File: src/rtl/spi_controller_if.sv
// Request handshake and SPI pin bundle shared by spi_controller and its requester.
// The master modport is the requester side. The slave modport is the controller side.
interface spi_controller_if;
    logic       req_valid;
    logic       req_ready;
    logic       req_rw;
    logic [6:0] req_addr;
    logic [7:0] req_data;
    logic       sclk;
    logic       copi;
    logic       ncs;
    logic       busy;
    logic       done;

    modport master (
        output req_valid, req_rw, req_addr, req_data,
        input  req_ready, sclk, copi, ncs, busy, done
    );

    modport slave (
        input  req_valid, req_rw, req_addr, req_data,
        output req_ready, sclk, copi, ncs, busy, done
    );
endinterface

File: src/rtl/spi_controller.sv
// SPI mode-0 initiator: accepts one 16-bit {rw, addr, data} frame per handshake and
// shifts it out MSB-first with paced sclk, chip-select setup/hold and an idle gap.
module spi_controller #(
    parameter int unsigned CLK_DIV  = 4,
    parameter int unsigned CS_SETUP = 2,
    parameter int unsigned CS_HOLD  = 2,
    parameter int unsigned IDLE_GAP = 2
) (
    input  logic            clk,
    input  logic            rst,
    spi_controller_if.slave bus
);
    // One shared down-counter times every phase, so it is sized for the largest one.
    localparam int unsigned MAX_A   = (CLK_DIV > CS_SETUP) ? CLK_DIV : CS_SETUP;
    localparam int unsigned MAX_B   = (CS_HOLD > IDLE_GAP) ? CS_HOLD : IDLE_GAP;
    localparam int unsigned MAX_CNT = (MAX_A > MAX_B) ? MAX_A : MAX_B;
    localparam int unsigned CNT_W   = $clog2(MAX_CNT + 1);

    localparam logic [CNT_W-1:0] SETUP_LD = CNT_W'(CS_SETUP - 1);
    localparam logic [CNT_W-1:0] DIV_LD   = CNT_W'(CLK_DIV - 1);
    localparam logic [CNT_W-1:0] HOLD_LD  = CNT_W'(CS_HOLD - 1);
    localparam logic [CNT_W-1:0] GAP_LD   = CNT_W'(IDLE_GAP - 1);
    localparam logic [CNT_W-1:0] CNT_ONE  = CNT_W'(1);

    localparam logic [2:0] S_IDLE  = 3'd0;
    localparam logic [2:0] S_SETUP = 3'd1;
    localparam logic [2:0] S_SHIFT = 3'd2;
    localparam logic [2:0] S_HOLD  = 3'd3;
    localparam logic [2:0] S_GAP   = 3'd4;

    logic [2:0]       state_q, state_d;
    logic [CNT_W-1:0] cnt_q, cnt_d;
    logic [3:0]       bit_q, bit_d;
    logic [15:0]      shreg_q, shreg_d;
    logic             sclk_q, sclk_d;
    logic             copi_q, copi_d;
    logic             ncs_q, ncs_d;
    logic             ready_q, ready_d;
    logic             busy_q, busy_d;
    logic             done_q, done_d;

    always_comb begin
        // NOTE: every variable gets a default first so no path leaves one unassigned (no latches).
        state_d = state_q;
        cnt_d   = cnt_q;
        bit_d   = bit_q;
        shreg_d = shreg_q;
        sclk_d  = sclk_q;
        copi_d  = copi_q;
        ncs_d   = ncs_q;
        done_d  = 1'b0;

        case (state_q)
            S_IDLE: begin
                if (bus.req_valid) begin
                    state_d = S_SETUP;
                    cnt_d   = SETUP_LD;
                    shreg_d = {bus.req_rw, bus.req_addr, bus.req_data};
                    copi_d  = bus.req_rw;
                    ncs_d   = 1'b0;
                end
            end
            S_SETUP: begin
                if (cnt_q == '0) begin
                    state_d = S_SHIFT;
                    cnt_d   = DIV_LD;
                    bit_d   = '0;
                end else begin
                    cnt_d = cnt_q - CNT_ONE;
                end
            end
            S_SHIFT: begin
                if (cnt_q != '0) begin
                    cnt_d = cnt_q - CNT_ONE;
                end else if (!sclk_q) begin
                    sclk_d = 1'b1;
                    cnt_d  = DIV_LD;
                end else begin
                    // Falling sclk: the only point where copi may move to the next bit.
                    sclk_d = 1'b0;
                    if (bit_q == 4'd15) begin
                        state_d = S_HOLD;
                        cnt_d   = HOLD_LD;
                    end else begin
                        bit_d   = bit_q + 4'd1;
                        shreg_d = {shreg_q[14:0], 1'b0};
                        copi_d  = shreg_q[14];
                        cnt_d   = DIV_LD;
                    end
                end
            end
            S_HOLD: begin
                if (cnt_q == '0) begin
                    state_d = S_GAP;
                    cnt_d   = GAP_LD;
                    ncs_d   = 1'b1;
                    copi_d  = 1'b0;
                    done_d  = 1'b1;
                end else begin
                    cnt_d = cnt_q - CNT_ONE;
                end
            end
            S_GAP: begin
                if (cnt_q == '0) begin
                    state_d = S_IDLE;
                end else begin
                    cnt_d = cnt_q - CNT_ONE;
                end
            end
            default: state_d = S_IDLE;
        endcase

        ready_d = (state_d == S_IDLE);
        busy_d  = (state_d != S_IDLE);
    end

    // NOTE: sequential state uses non-blocking assignments so every register sees pre-edge values.
    always_ff @(posedge clk or posedge rst) begin
        if (rst) begin
            state_q <= S_IDLE;
            cnt_q   <= '0;
            bit_q   <= '0;
            shreg_q <= '0;
            sclk_q  <= 1'b0;
            copi_q  <= 1'b0;
            ncs_q   <= 1'b1;
            ready_q <= 1'b1;
            busy_q  <= 1'b0;
            done_q  <= 1'b0;
        end else begin
            state_q <= state_d;
            cnt_q   <= cnt_d;
            bit_q   <= bit_d;
            shreg_q <= shreg_d;
            sclk_q  <= sclk_d;
            copi_q  <= copi_d;
            ncs_q   <= ncs_d;
            ready_q <= ready_d;
            busy_q  <= busy_d;
            done_q  <= done_d;
        end
    end

    assign bus.req_ready = ready_q;
    assign bus.sclk      = sclk_q;
    assign bus.copi      = copi_q;
    assign bus.ncs       = ncs_q;
    assign bus.busy      = busy_q;
    assign bus.done      = done_q;
endmodule

File: src/flat_wrapper.sv
// flat-port wrapper written by rule: the top's interface ports become plain ports
module spi_controller_flat 
#(
    parameter int unsigned CLK_DIV  = 4,
    parameter int unsigned CS_SETUP = 2,
    parameter int unsigned CS_HOLD  = 2,
    parameter int unsigned IDLE_GAP = 2
)
  (clk, rst, bus_req_valid, bus_req_rw, bus_req_addr, bus_req_data, bus_req_ready, bus_sclk, bus_copi, bus_ncs, bus_busy, bus_done);
  spi_controller_if bus_i ();
  input  logic clk;
  input  logic rst;
  input wire logic [$bits(bus_i.req_valid)-1:0] bus_req_valid;
  input wire logic [$bits(bus_i.req_rw)-1:0] bus_req_rw;
  input wire logic [$bits(bus_i.req_addr)-1:0] bus_req_addr;
  input wire logic [$bits(bus_i.req_data)-1:0] bus_req_data;
  output wire logic [$bits(bus_i.req_ready)-1:0] bus_req_ready;
  output wire logic [$bits(bus_i.sclk)-1:0] bus_sclk;
  output wire logic [$bits(bus_i.copi)-1:0] bus_copi;
  output wire logic [$bits(bus_i.ncs)-1:0] bus_ncs;
  output wire logic [$bits(bus_i.busy)-1:0] bus_busy;
  output wire logic [$bits(bus_i.done)-1:0] bus_done;
  assign bus_i.req_valid = bus_req_valid;
  assign bus_i.req_rw = bus_req_rw;
  assign bus_i.req_addr = bus_req_addr;
  assign bus_i.req_data = bus_req_data;
  assign bus_req_ready = bus_i.req_ready;
  assign bus_sclk = bus_i.sclk;
  assign bus_copi = bus_i.copi;
  assign bus_ncs = bus_i.ncs;
  assign bus_busy = bus_i.busy;
  assign bus_done = bus_i.done;
  spi_controller #(.CLK_DIV(CLK_DIV), .CS_SETUP(CS_SETUP), .CS_HOLD(CS_HOLD), .IDLE_GAP(IDLE_GAP)) u_core (.clk(clk), .rst(rst), .bus(bus_i));
endmodule
File: config.mk
export PLATFORM = asap7
export DESIGN_NAME = spi_controller_flat
export DESIGN_NICKNAME = d
export VERILOG_FILES = /design/src/rtl/spi_controller_if.sv /design/src/rtl/spi_controller.sv /design/src/flat_wrapper.sv
export SDC_FILE = /design/constraint.sdc
export NUM_CORES = 1
export LEC_CHECK = 0
export CAP_MARGIN = 20
export CORE_UTILIZATION = 50
export CORNER = BC
export CTS_BUF_LIST = BUFx8_ASAP7_75t_R
export CTS_CLUSTER_SIZE = 20
export DETAILED_ROUTE_END_ITERATION = 8
export DONT_BUFFER_PORTS = 1
export GPL_ROUTABILITY_DRIVEN = 0
export PLACE_DENSITY_LB_ADDON = 0.08
export SLEW_MARGIN = 20
export SYNTH_ARGS = -nofsm -noshare
export SYNTH_HDL_FRONTEND = slang
export SYNTH_SLANG_ARGS = --single-unit
File: constraint.sdc
# times in ps, capacitances in fF
create_clock -name clk -period 465 [get_ports clk]
set_clock_uncertainty 5 [all_clocks]
set_input_delay 23.25 -clock clk [delete_from_list [all_inputs] [get_ports clk]]
set_output_delay 23.25 -clock clk [all_outputs]
set_load 3 [all_outputs]
-- Word level (Yosys, flattened, before mapping)
Cells that the tools add are included.
- bits in registers: 31
- bits in latches: 0
- bits in writable memories: 0
- memory bits (read-only): 0
- output and inout port bits: 6
- memories kept: 0
- $add $sub $neg: 2
- multiply operators: 0
- div/mod/pow operators: 0
- magnitude comparators: 0
- eq/ne operators: 12
- shift operators: 0
- muxes and demuxes: 38
- bitwise gates (word level): 1
- reductions and logical operators: 16
- operators with widths (operator ; count):
    15-bit two-way mux ; 4
    3-bit two-way mux ; 13
    15-bit one-hot mux with 2 select lines ; 1
    3-bit one-hot mux with 5 select lines ; 2
    4-bit two-way mux ; 4
    1-bit two-way mux ; 10
    5-bit AND reduction ; 2
    3-bit logical NOT ; 3
    3-bit nonzero test ; 3
    2-bit != test, second input constant ; 4
    4-bit one-hot mux with 2 select lines ; 1
    3-bit by 2-bit == test with 1-bit output, second input constant ; 2
    2-bit by 1-bit != test with 1-bit output, second input constant ; 3
    3-bit AND reduction ; 2
    6-bit AND reduction ; 1
    2-bit nonzero test ; 3
    5-bit nonzero test ; 1
    4-bit by 1-bit adder with 4-bit output, second input constant ; 1
    4-bit == test, second input constant ; 1
    3-bit by 1-bit == test with 1-bit output, second input constant ; 1
    3-bit == test, second input constant ; 1
    1-bit one-hot mux with 3 select lines ; 1
    3-bit by 1-bit subtractor with 3-bit output, second input constant ; 1
    2-bit two-way mux ; 1
    3 further kinds ; 3

-- Depth between registers and ports, before layout
Gate-level depths: netlist (run 1).
- depth after elaboration: 6
- gate-level depth with buffers: 7
- gate-level depth less buffers: 6

-- Worst setup path after synthesis (run 1)
OpenSTA, ideal clock, no wires.
- path type: register -> register
- from: reg u_core.cnt_q[0]
- to: reg u_core.shreg_q[10]
- data arrival time: 176.9 ps
- required time: 444.9 ps
- path slack: 268.0 ps
- stages on the path, launching flop included: 7
- path buffers: 1
- cell sequence: DFFASRHQNx1 AND3x4 AND5x2 AO21x2 BUFx6f OA211x2 AOI21x1
- longest elaborated chain between the ends: 3
- ends and longest elaborated chain (what ; line ; source):
    from (decl) ; spi_controller.sv:32 ; logic [CNT_W-1:0] cnt_q, cnt_d;
    from (signal assigned) ; spi_controller.sv:132 ; cnt_q <= cnt_d;
    3-bit nonzero test ; spi_controller.sv:73 ; if (cnt_q != '0) begin
    2-bit != test (no source line) ; n/a ;
    5-bit AND reduction (no source line) ; n/a ;
    to (signal assigned) ; spi_controller.sv:134 ; shreg_q <= shreg_d;
    to (decl) ; spi_controller.sv:34 ; logic [15:0] shreg_q, shreg_d;
Every way passes these cells.
A chain may end at the register's enable or synchronous reset.

-- Final worst setup path (run 1)
- from: reg u_core.cnt_q[0]
- to: reg u_core.shreg_q[0]
Same word-level chain as after synthesis.

==> results of run 1 <==
-- stage by stage --
stage / utilization / cells / setup slack [ps]
floorplan: - / 189 / 268
global placement: 0.561 / 232 / 255
detailed placement: 0.561 / 232 / 253
CTS: 0.609 / 255 / 240
global route: 0.613 / 256 / 244
finish: 0.613 / 256 / 250
-- cell families (layout without fill, tap and decap cells) --
| family | Yosys count | count (layout) | share of synthesized area |
|---|---|---|---|
| flops | 31 | 31 | 0.482 |
| xor+xnor | 1 | 1 | 0.00658 |
| simple gates | 47 | 47 | 0.189 |
| buf+inv | 27 | 44 | 0.0783 |
| other cells | 1 | 31 | 0.00179 |
| compound gates | 52 | 52 | 0.243 |
-- sequential cells by signal, summed over array words and instances (netlist names) --
register,count
u_core.bus.done,1
u_core.cnt_q,3
u_core.bus.req_ready,1
u_core.bus.ncs,1
u_core.bit_q,4
u_core.bus.sclk,1
u_core.shreg_q,15
u_core.bus.busy,1
u_core.bus.copi,1
u_core.state_q,3
-- path summary, 6_finish.rpt --
path | from | to
setup / recovery | u_core.cnt_q[0] | u_core.shreg_q[0]
hold / removal | bus_req_addr[5] | u_core.shreg_q[13]
setup reg to reg | u_core.cnt_q[0] | u_core.shreg_q[0]
hold reg to reg | u_core.shreg_q[11] | u_core.shreg_q[11]
max in group asynchronous | rst | u_core.bus.ncs
min in group asynchronous | rst | u_core.bus.busy
-- cells in the final DEF, fill, tap and decap left out --
cell type and n:
AOI221x1 1, AO22x1 1, BUFx2 16, OA21x2 3
AND5x2 1, BUFx8 6, OR3x2 2, AO21x2 1
AO221x2 1, OR2x2 4, OR3x1 2, XOR2x2 1
OR4x2 1, OA211x2 14, AND4x1 1, DFFASRHQNx1 31
NOR2x1 2, BUFx6f 1, AO21x1 9, AND4x2 3
OR4x1 1, OAI21x1 3, AND2x2 7, OAI22x1 1
AND3x1 2, INVx1 18, TIEHIx1 31, INVx2 3
AOI21x1 18, NAND2x1 20, AND3x4 1
-- final cells by class --
| cell class | count | share of cell area |
|---|---|---|
| clock buffer | 6 | 0.0367 |
| tie | 31 | 0.0474 |
| multi-input combinational | 100 | 0.374 |
| sequential | 31 | 0.411 |
| tap | 50 | 0.0510 |
| timing repair buffer | 17 | 0.0459 |
| clock inverter | 1 | 0.00204 |
| inverter | 20 | 0.0316 |
-- synth_stat cells, drive strengths merged --
cell / count / area share
AO21: 10 / 0.036
AO221: 1 / 0.0066
AND3: 3 / 0.016
INV: 20 / 0.037
AND4: 4 / 0.019
NOR2: 2 / 0.0072
AO22: 1 / 0.0054
OR2: 4 / 0.014
OR3: 4 / 0.016
BUF: 7 / 0.041
OA21: 3 / 0.013
NAND2: 20 / 0.072
AOI221: 1 / 0.0084
TIEHI: 1 / 0.0018
OA211: 14 / 0.067
OAI21: 3 / 0.014
AOI21: 18 / 0.086
DFFASRHQN: 31 / 0.48
AND2: 7 / 0.025
XOR2: 1 / 0.0066
OAI22: 1 / 0.0060
AND5: 1 / 0.012
OR4: 2 / 0.0090
-- power by group through the flow --
stage	combinational, W	sequential [W]	clock (W)
after floorplan	0.000237	0.000191	0
after global placement	0.000222	0.000201	0
after CTS	0.000230	0.000200	0.0000948
after global routing	0.000244	0.000203	0.0000974
final	0.000233	0.000200	0.0000934
after detailed placement	0.000225	0.000202	0
-- critical path, cell delays in order, from the launching register on --
cell and delay [ps]:
DFFASRHQNx1 55, AND3x4 29, AND5x2 29, AOI21x1 27
BUFx6f 24, AO22x1 17, BUFx2 13
-- layer usage --
layer / routed length (um) / vias up / global-route usage
M7: 0 / - / 0
M6: 0 / 0 / 0
M5: 20 / 0 / 0.0269
M4: 31 / 23 / 0.0257
M3: 205 / 66 / 0.138
M2: 145 / 925 / 0.135
M1: - / 604 / -
==> out/summary.txt, run 1 <==
Status: completed
Relative slew slack: 0.386
Starting Density: 0.523
Global-route wire length before repair: 681 um
Fin. Hold Viols: 0
Crit path launch type: flip-flop
Vias: 1618
DRT Pass-1 Iters: 2
Die Area: 80.7 sq um
IO Pins: 25
Drt drc: 0
Yosys warns: 1
Crit path capture type: flip-flop
Worst Path Max Fanout: 10
Dpl cell area: 26.2 sq um
GRT Total Usage: 0.0670
Setup Buffers After CTS: 0
Worst hold path cell count: 3
Syn avg cell area: 0.153 sq um
Vias in the first global route: 1566
Synth unique cells: 34
RSZ-0062 raised after global routing: no
CTS max path bufs: 2
Max-cap violations: 0
Largest net degree at the start of global routing: 32
Final period util: 0.462
Synth-to-Final Area Change: 17.2%
1st-iter DRT viols: 31
Worst-skew pair later-pin latency: 35 ps
H-tree levels: 2
Tmin final: 215 ps
Fillers: 243
Max IR drop VDD: 3200 uV
Via density: 6.32
Clock Power Share: 0.177
Required @ worst endpoint: 482 ps
Slew @ Worst Pin: 196 ps
Switching component of the power: 0.000204 W
Post_cts resized: 0
Crit path DAT: 231 ps
# diodes: 0
Drt wl/cell: 1.57 um
Int Pwr: 0.000322 W
Post-DRT Antenna Nets: 0
Congestion Overflow GR: 0
Net Sw Frac: 0.388
P_leak: 13.5 nW
Cell Rows: 25
HPWL after detailed placement: 288 um
Post-route setup TNS: 0 ps
Flops & latches, synth: 31
CTS tree: done
Die width: 8.98 um
Routed WL: 402 um
Crit path kind: flip-flop to flip-flop
Die height: 8.98 um
Post-synthesis sequential area ratio: 0.482
Maximum clock rate: 4.66 GHz
Mapped Cells: 159
R2R setup slack: 250 ps
FF-to-FF path depth: 6
CTS Root Cell: BUFx8
Netlist Area Pre-Place: 24.4 sq um
Post-route cell area: 28.6 sq um
Port Buffer Count: 0
Footprint of the multi-input gates: 10.7 sq um
TritonCTS buffer count: 5
Fraction of layout cells with a size suffix above 1: 0.316
Tot Pwr: 0.000526 W
Final slew viol count: 0
Reg clk slew, reported paths: 10 ps
Min Hold Slack: 0.631 ps
Pwr dens: 18400 mW/mm^2
Register Area: 11.8 sq um
Nets: 225
HP Class: input pin to flip-flop
Final setup vio count: 0
Sequential power share: 0.381
Core area: 46.7 sq um
Hold_buf cts: 16
Power share of the combinational group: 0.442
Clock sink total: 31
(Power assumes the default switching activity.)
==> run 2, diff against run 1 <==
==> constraint.sdc (replaced) <==
# times in ps, capacitances in fF
create_clock -name clk -period 225 [get_ports clk]
set_clock_uncertainty 5 [all_clocks]
set_input_delay 11.25 -clock clk [delete_from_list [all_inputs] [get_ports clk]]
set_output_delay 11.25 -clock clk [all_outputs]
set_load 3 [all_outputs]
==> out/summary.txt, run 2 (same netlist as run 1, synthesis figures left out) <==
Final setup vio count: 0 (unchanged)
Cell Rows: 25 (unchanged)
Power share of the combinational group: 0.450 (+0.008)
Slowest cell on crit path: DFFASRHQNx1
TritonCTS buffer count: 5 (unchanged)
Fillers: 247 (+1.6%)
DRT Pass-1 Iters: 4 (+2)
Slew @ Worst Pin: 74.7 ps (-122 ps)
Reg clk slew, reported paths: 10 ps (about the same)
Via density: 6.26 (-0.89%)
HP Class: input pin to flip-flop
FF-to-FF path depth: 5 (-1)
GRT Total Usage: 0.0683 (+0.00128)
Final slew viol count: 0 (unchanged)
Post_cts resized: 0 (unchanged)
Relative slew slack: 0.766 (+0.380)
Routed WL: 413 um (+2.7%)
H-tree levels: 2 (unchanged)
RSZ-0062 raised after global routing: no
Nets: 237 (+5.3%)
Post-DRT Antenna Nets: 0 (unchanged)
Switching component of the power: 0.000427 W (+110%)
Tot Pwr: 0.00113 W (+110%)
Cell chain of the critical path: AND3x4, AND5x2, AO21x2, OA211x2, AO21x1
Final core occ: 0.636 (+0.0234)
Drt drc: 0 (unchanged)
Congestion Overflow GR: 0 (unchanged)
Footprint of the multi-input gates: 10.7 sq um (unchanged)
Biggest regs: u_core.shreg_q (15), u_core.bit_q (4)
Port Buffer Count: 0 (unchanged)
Crit path capture type: flip-flop
IO Pins: 25 (unchanged)
CTS tree: done
WHS Endpoint: u_core.shreg_q[8]
CTS Root Cell: BUFx8
Worst-skew pair later-pin latency: 35 ps (about the same)
Synth-to-Final Area Change: 21.6%
R2R setup slack: 20 ps (-231 ps)
Post-route cell area: 29.7 sq um (+3.8%)
Register Area: 11.8 sq um (unchanged)
Hold Path Origin: bus_req_addr[0]
Die height: 8.98 um (unchanged)
Clock Power Share: 0.188 (+0.011)
Final period util: 0.912 (+0.451)
Vias in the first global route: 1533 (-2.1%)
Sequential power share: 0.362 (-0.019)
Worst Path Max Fanout: 14 (+4)
Max-cap violations: 0 (unchanged)
Required @ worst endpoint: 241 ps (-241 ps)
M2 WL: 156 um (+7.6%)
Max IR drop VDD: 7250 uV (+130%)
Crit path max-delay family: simple AND/OR/NAND/NOR gates
Starting Density: 0.523 (unchanged)
Max reg flops: 15 (unchanged)
Crit path launch type: flip-flop
CTS max path bufs: 2 (unchanged)
P_leak: 14.3 nW (+6.4%)
Crit path DAT: 221 ps (-10 ps)
Top reg by flops: u_core.shreg_q
Net Sw Frac: 0.379 (-0.00881)
Worst hold path cell count: 4 (+1)
Clock sink total: 31 (unchanged)
Fin. Hold Viols: 0 (unchanged)
Tmin final: 205 ps (-9.45 ps)
Top sig layer: M5
Delay of the slowest cell on the worst path: 54 ps (about the same)
M3 routed WL: 208 um (+1.5%)
Most frequent cells in the layout: DFFASRHQNx1 (31), TIEHIx1 (31), BUFx2 (24)
Worst r2r dst: u_core.shreg_q[9]
Crit path kind: flip-flop to flip-flop
Vias: 1685 (+4.1%)
Buf/Inv on CP: 0 (-2)
Largest net degree at the start of global routing: 30 (-6.3%)
# diodes: 0 (unchanged)
Dpl cell area: 26.7 sq um (+1.9%)
Global-route wire length before repair: 697 um (+2.3%)
Die width: 8.98 um (unchanged)
Drt wl/cell: 1.54 um (-2.2%)
R2R Path Start: u_core.cnt_q[0]
Status: completed
Core area: 46.7 sq um (unchanged)
Post-route setup TNS: 0 ps (unchanged)
Int Pwr: 0.000699 W (+120%)
HPWL after detailed placement: 309 um (+7.2%)
Pwr dens: 37900 mW/mm^2 (+110%)
Die Area: 80.7 sq um (unchanged)
1st-iter DRT viols: 62 (+100%)
Wire length on M4: 36 um (+16%)
Fraction of layout cells with a size suffix above 1: 0.352 (+0.0361)
Maximum clock rate: 4.87 GHz (+4.6%)
-- run 2: changes by cell type in the layout (fill, tap and decap cells not counted) --
cell	before	now
BUFx3	0	4
BUFx8	6	7
INVx1	18	19
INVx2	3	2
BUFx2	16	24
-- run 2: final cells by class --
class                   instances  share of cell area
clock buffers                   7              0.0413
clock inverters                 1             0.00147
inverters                      20              0.0305
multi-input cells             100               0.360
flip-flops and latches         31               0.396
well taps                      50              0.0491
tie cells                      31              0.0457
repair buffers                 29              0.0757
-- run 2: worst min-delay path: cells and delay by family --
family	cells	cell delay [ps]
AOI/OAI and AO/OA	2	22
buffers and inverters	1	11
and+or+nand+nor	1	7
-- run 2: how the worst max path moves through the flow --
stage | start | to | slack (ps) | cells after the start
6_report | u_core.cnt_q[0] | u_core.shreg_q[9] | 20 | 5
5_1_grt | u_core.cnt_q[0] | u_core.shreg_q[9] | 14 | 5
4_1_cts | u_core.cnt_q[0] | u_core.shreg_q[9] | 21 | 5
3_5_place_dp | u_core.cnt_q[0] | u_core.shreg_q[9] | 23 | 5
3_3_place_gp | u_core.cnt_q[0] | u_core.shreg_q[9] | 25 | 5
2_1_floorplan | u_core.cnt_q[0] | u_core.shreg_q[10] | 28 | 6
-- run 2: timing repair --
item	in CTS	in global routing
endpoints found under the hold margin	31	0
hold buffers	24	0
setup buffers	0	0
-- run 2: routing by layer --
metal  up-vias  track usage
M5           0       0.0225
M1         629            -
M6           0            0
M7           -            0
M3          97        0.133
M4          20       0.0194
M2         939        0.158
-- run 2: through the flow --
stage / setup WS, ps / cells / hold slack [ps]
4_1_cts: 20.7 / 269 / 0.532
3_3_place_gp: 24.8 / 237 / 10.2
6_report: 19.7 / 269 / 0.537
2_1_floorplan: 28.0 / 189 / 9.98
3_5_place_dp: 22.6 / 237 / 10.4
5_1_grt: 13.9 / 269 / 0.210
-- run 2: power groups by stage --
stage                     clock (W)  sequential [W]  combinational (W)
after global placement            0        0.000409           0.000482
after detailed placement          0        0.000411           0.000488
after CTS                  0.000216        0.000407           0.000507
after global routing       0.000220        0.000413           0.000531
final                      0.000212        0.000407           0.000506
after floorplan                   0        0.000394           0.000490
==> run 3, diff against run 2 <==
--- a/config.mk
+++ b/config.mk
@@ -13,6 +13,7 @@
 export DETAILED_ROUTE_END_ITERATION = 8
 export DONT_BUFFER_PORTS = 1
 export GPL_ROUTABILITY_DRIVEN = 0
+export GPL_TIMING_DRIVEN = 0
 export PLACE_DENSITY_LB_ADDON = 0.08
 export SLEW_MARGIN = 20
 export SYNTH_ARGS = -nofsm -noshare
==> out/summary.txt, run 3 (same netlist as run 1, synthesis figures left out) <==
Worst-skew pair later-pin latency: 35 ps (about the same)
Die width: 8.98 um (unchanged)
Routed WL: 433 um (+4.8%)
Slew @ Worst Pin: 196 ps (+121 ps)
Die Area: 80.7 sq um (unchanged)
CTS Root Cell: BUFx8
Vias in the first global route: 1570 (+2.4%)
Congestion Overflow GR: 0 (unchanged)
IO Pins: 25 (unchanged)
M3 routed WL: 225 um (+8.2%)
Relative slew slack: 0.389 (-0.378)
Final period util: 0.957 (+0.0449)
Fraction of layout cells with a size suffix above 1: 0.350 (-0.00137)
Crit path capture type: flip-flop
Net Sw Frac: 0.382 (+0.00322)
Dpl ws: 15.7 ps (-6.90 ps)
Switching component of the power: 0.000438 W (+2.6%)
Cell Rows: 25 (unchanged)
Drt wl/cell: 1.62 um (+5.6%)
Vias: 1636 (-2.9%)
Slack of the critical path: 9.61 ps (-10.1 ps)
Required @ worst endpoint: 241 ps (about the same)
Tmin final: 215 ps (+10.1 ps)
Int Pwr: 0.000708 W (+1.2%)
M2 WL: 164 um (+5.1%)
Fin. Hold Viols: 0 (unchanged)
Crit path kind: flip-flop to flip-flop
CTS tree: done
Synth-to-Final Area Change: 22.2%
Worst Path Max Fanout: 10 (-4)
Max-cap violations: 0 (unchanged)
Post-DRT Antenna Nets: 0 (unchanged)
Final slew viol count: 0 (unchanged)
TritonCTS buffer count: 5 (unchanged)
Clock Power Share: 0.169 (-0.019)
HP Class: input pin to flip-flop
Pwr dens: 38400 mW/mm^2 (+1.3%)
Port Buffer Count: 0 (unchanged)
Clock sink total: 31 (unchanged)
Register Area: 11.8 sq um (unchanged)
Crit path launch type: flip-flop
Global-route wire length before repair: 695 um (-0.29%)
Post-route setup TNS: 0 ps (unchanged)
# diodes: 0 (unchanged)
Placed insts: 239 (+0.84%)
Setup Buffers After CTS: 0 (unchanged)
Fillers: 248 (+0.40%)
P_leak: 14.9 nW (+3.7%)
Top reg by flops: u_core.shreg_q
Final setup vio count: 0 (unchanged)
Biggest regs: u_core.shreg_q (15), u_core.bit_q (4)
Max IR drop VDD: 6780 uV (-6.6%)
Tot Pwr: 0.00115 W (+1.8%)
Die height: 8.98 um (unchanged)
HPWL after detailed placement: 323 um (+4.6%)
1st-iter DRT viols: 29 (-53%)
Most frequent cells in the layout: DFFASRHQNx1 (31), TIEHIx1 (31), BUFx2 (22)
Sequential power share: 0.350 (-0.012)
Final core occ: 0.639 (+0.00281)
Reg clk slew, reported paths: 11 ps (about the same)
GRT Total Usage: 0.0701 (+0.00176)
Via density: 6.13 (-2.2%)
Wire length on M4: 29 um (-19%)
Non-Filler Instances: 267 (-0.74%)
Maximum clock rate: 4.64 GHz (-4.7%)
Core area: 46.7 sq um (unchanged)
Footprint of the multi-input gates: 10.7 sq um (unchanged)
Largest net degree at the start of global routing: 32 (+6.7%)
Max reg flops: 15 (unchanged)
Drt drc: 0 (unchanged)
Starting Density: 0.523 (unchanged)
Nets: 236 (-0.42%)
Power share of the combinational group: 0.481 (+0.031)
Status: completed
CTS max path bufs: 2 (unchanged)
H-tree levels: 2 (unchanged)
RSZ-0062 raised after global routing: no
DRT Pass-1 Iters: 4 (unchanged)
Crit path DAT: 231 ps (+10 ps)
==> run 3: cell count changes in the layout (fill, tap and decap cells not counted) <==
cell	before	now
INVx1	19	18
BUFx4f	0	1
BUFx12f	0	1
BUFx3	4	1
BUFx6f	1	2
INVx2	2	3
BUFx2	24	22
==> run 3: worst paths after layout <==
path	endpoint	slack, ps	depth (start not counted)	startpoint
min in group asynchronous	u_core.bus.busy	11	1	rst
max	u_core.shreg_q[6]	10	6	u_core.cnt_q[0]
min	u_core.shreg_q[7]	0.1	4	bus_req_data[7]
max reg2reg	u_core.shreg_q[6]	10	6	u_core.cnt_q[0]
min reg2reg	u_core.shreg_q[4]	34	1	u_core.shreg_q[4]
max in group asynchronous	u_core.bus.ncs	138	1	rst
==> run 3: per-layer routing <==
metal | share of wire | GRT usage
M7 | 0 | 0
M6 | 0 | 0
M3 | 0.52 | 0.145
M2 | 0.38 | 0.146
M5 | 0.030 | 0.0214
M4 | 0.067 | 0.0273
==> run 3: through the flow <==
stage	area [sq um]	hold WS, ps
floorplan	25.7	9.98
global placement	27.2	10.3
detailed placement	27.2	10.4
CTS	29.8	0.180
global route	29.8	0.112
finish	29.8	0.125
==> run 3: cell type report <==
type	count	area share
plain buffers	7	0.0338
clock buffers	6	0.0352
clock inverters	1	0.00196
inverters	20	0.0303
multi-input cells	100	0.359
flip-flops and latches	31	0.394
well taps	50	0.0489
tie cells	31	0.0455
repair buffers	21	0.0514
==> run 3: repair_timing <==
| item | CTS | global route |
|---|---|---|
| hold endpoints to repair | 20 | 0 |
| hold buffers | 21 | 0 |
| resized for setup | 0 | 0 |
| endpoints found under the setup margin | 0 | 0 |
==> run 3: power by group through the flow <==
stage	Clock [W]	Combinational (W)	Sequential [W]
global placement	0	0.000525	0.000402
CTS	0.000196	0.000552	0.000400
global route	0.000202	0.000574	0.000405
finish	0.000194	0.000551	0.000401
detailed placement	0	0.000534	0.000404
floorplan	0	0.000490	0.000394
==> run 3: worst max-delay path: stages (launching register included) <==
cell	delay, ps
DFFASRHQNx1	56
AND3x4	30
AND5x2	29
AO21x2	24
BUFx6f	16
OA211x2	28
AOI21x1	10
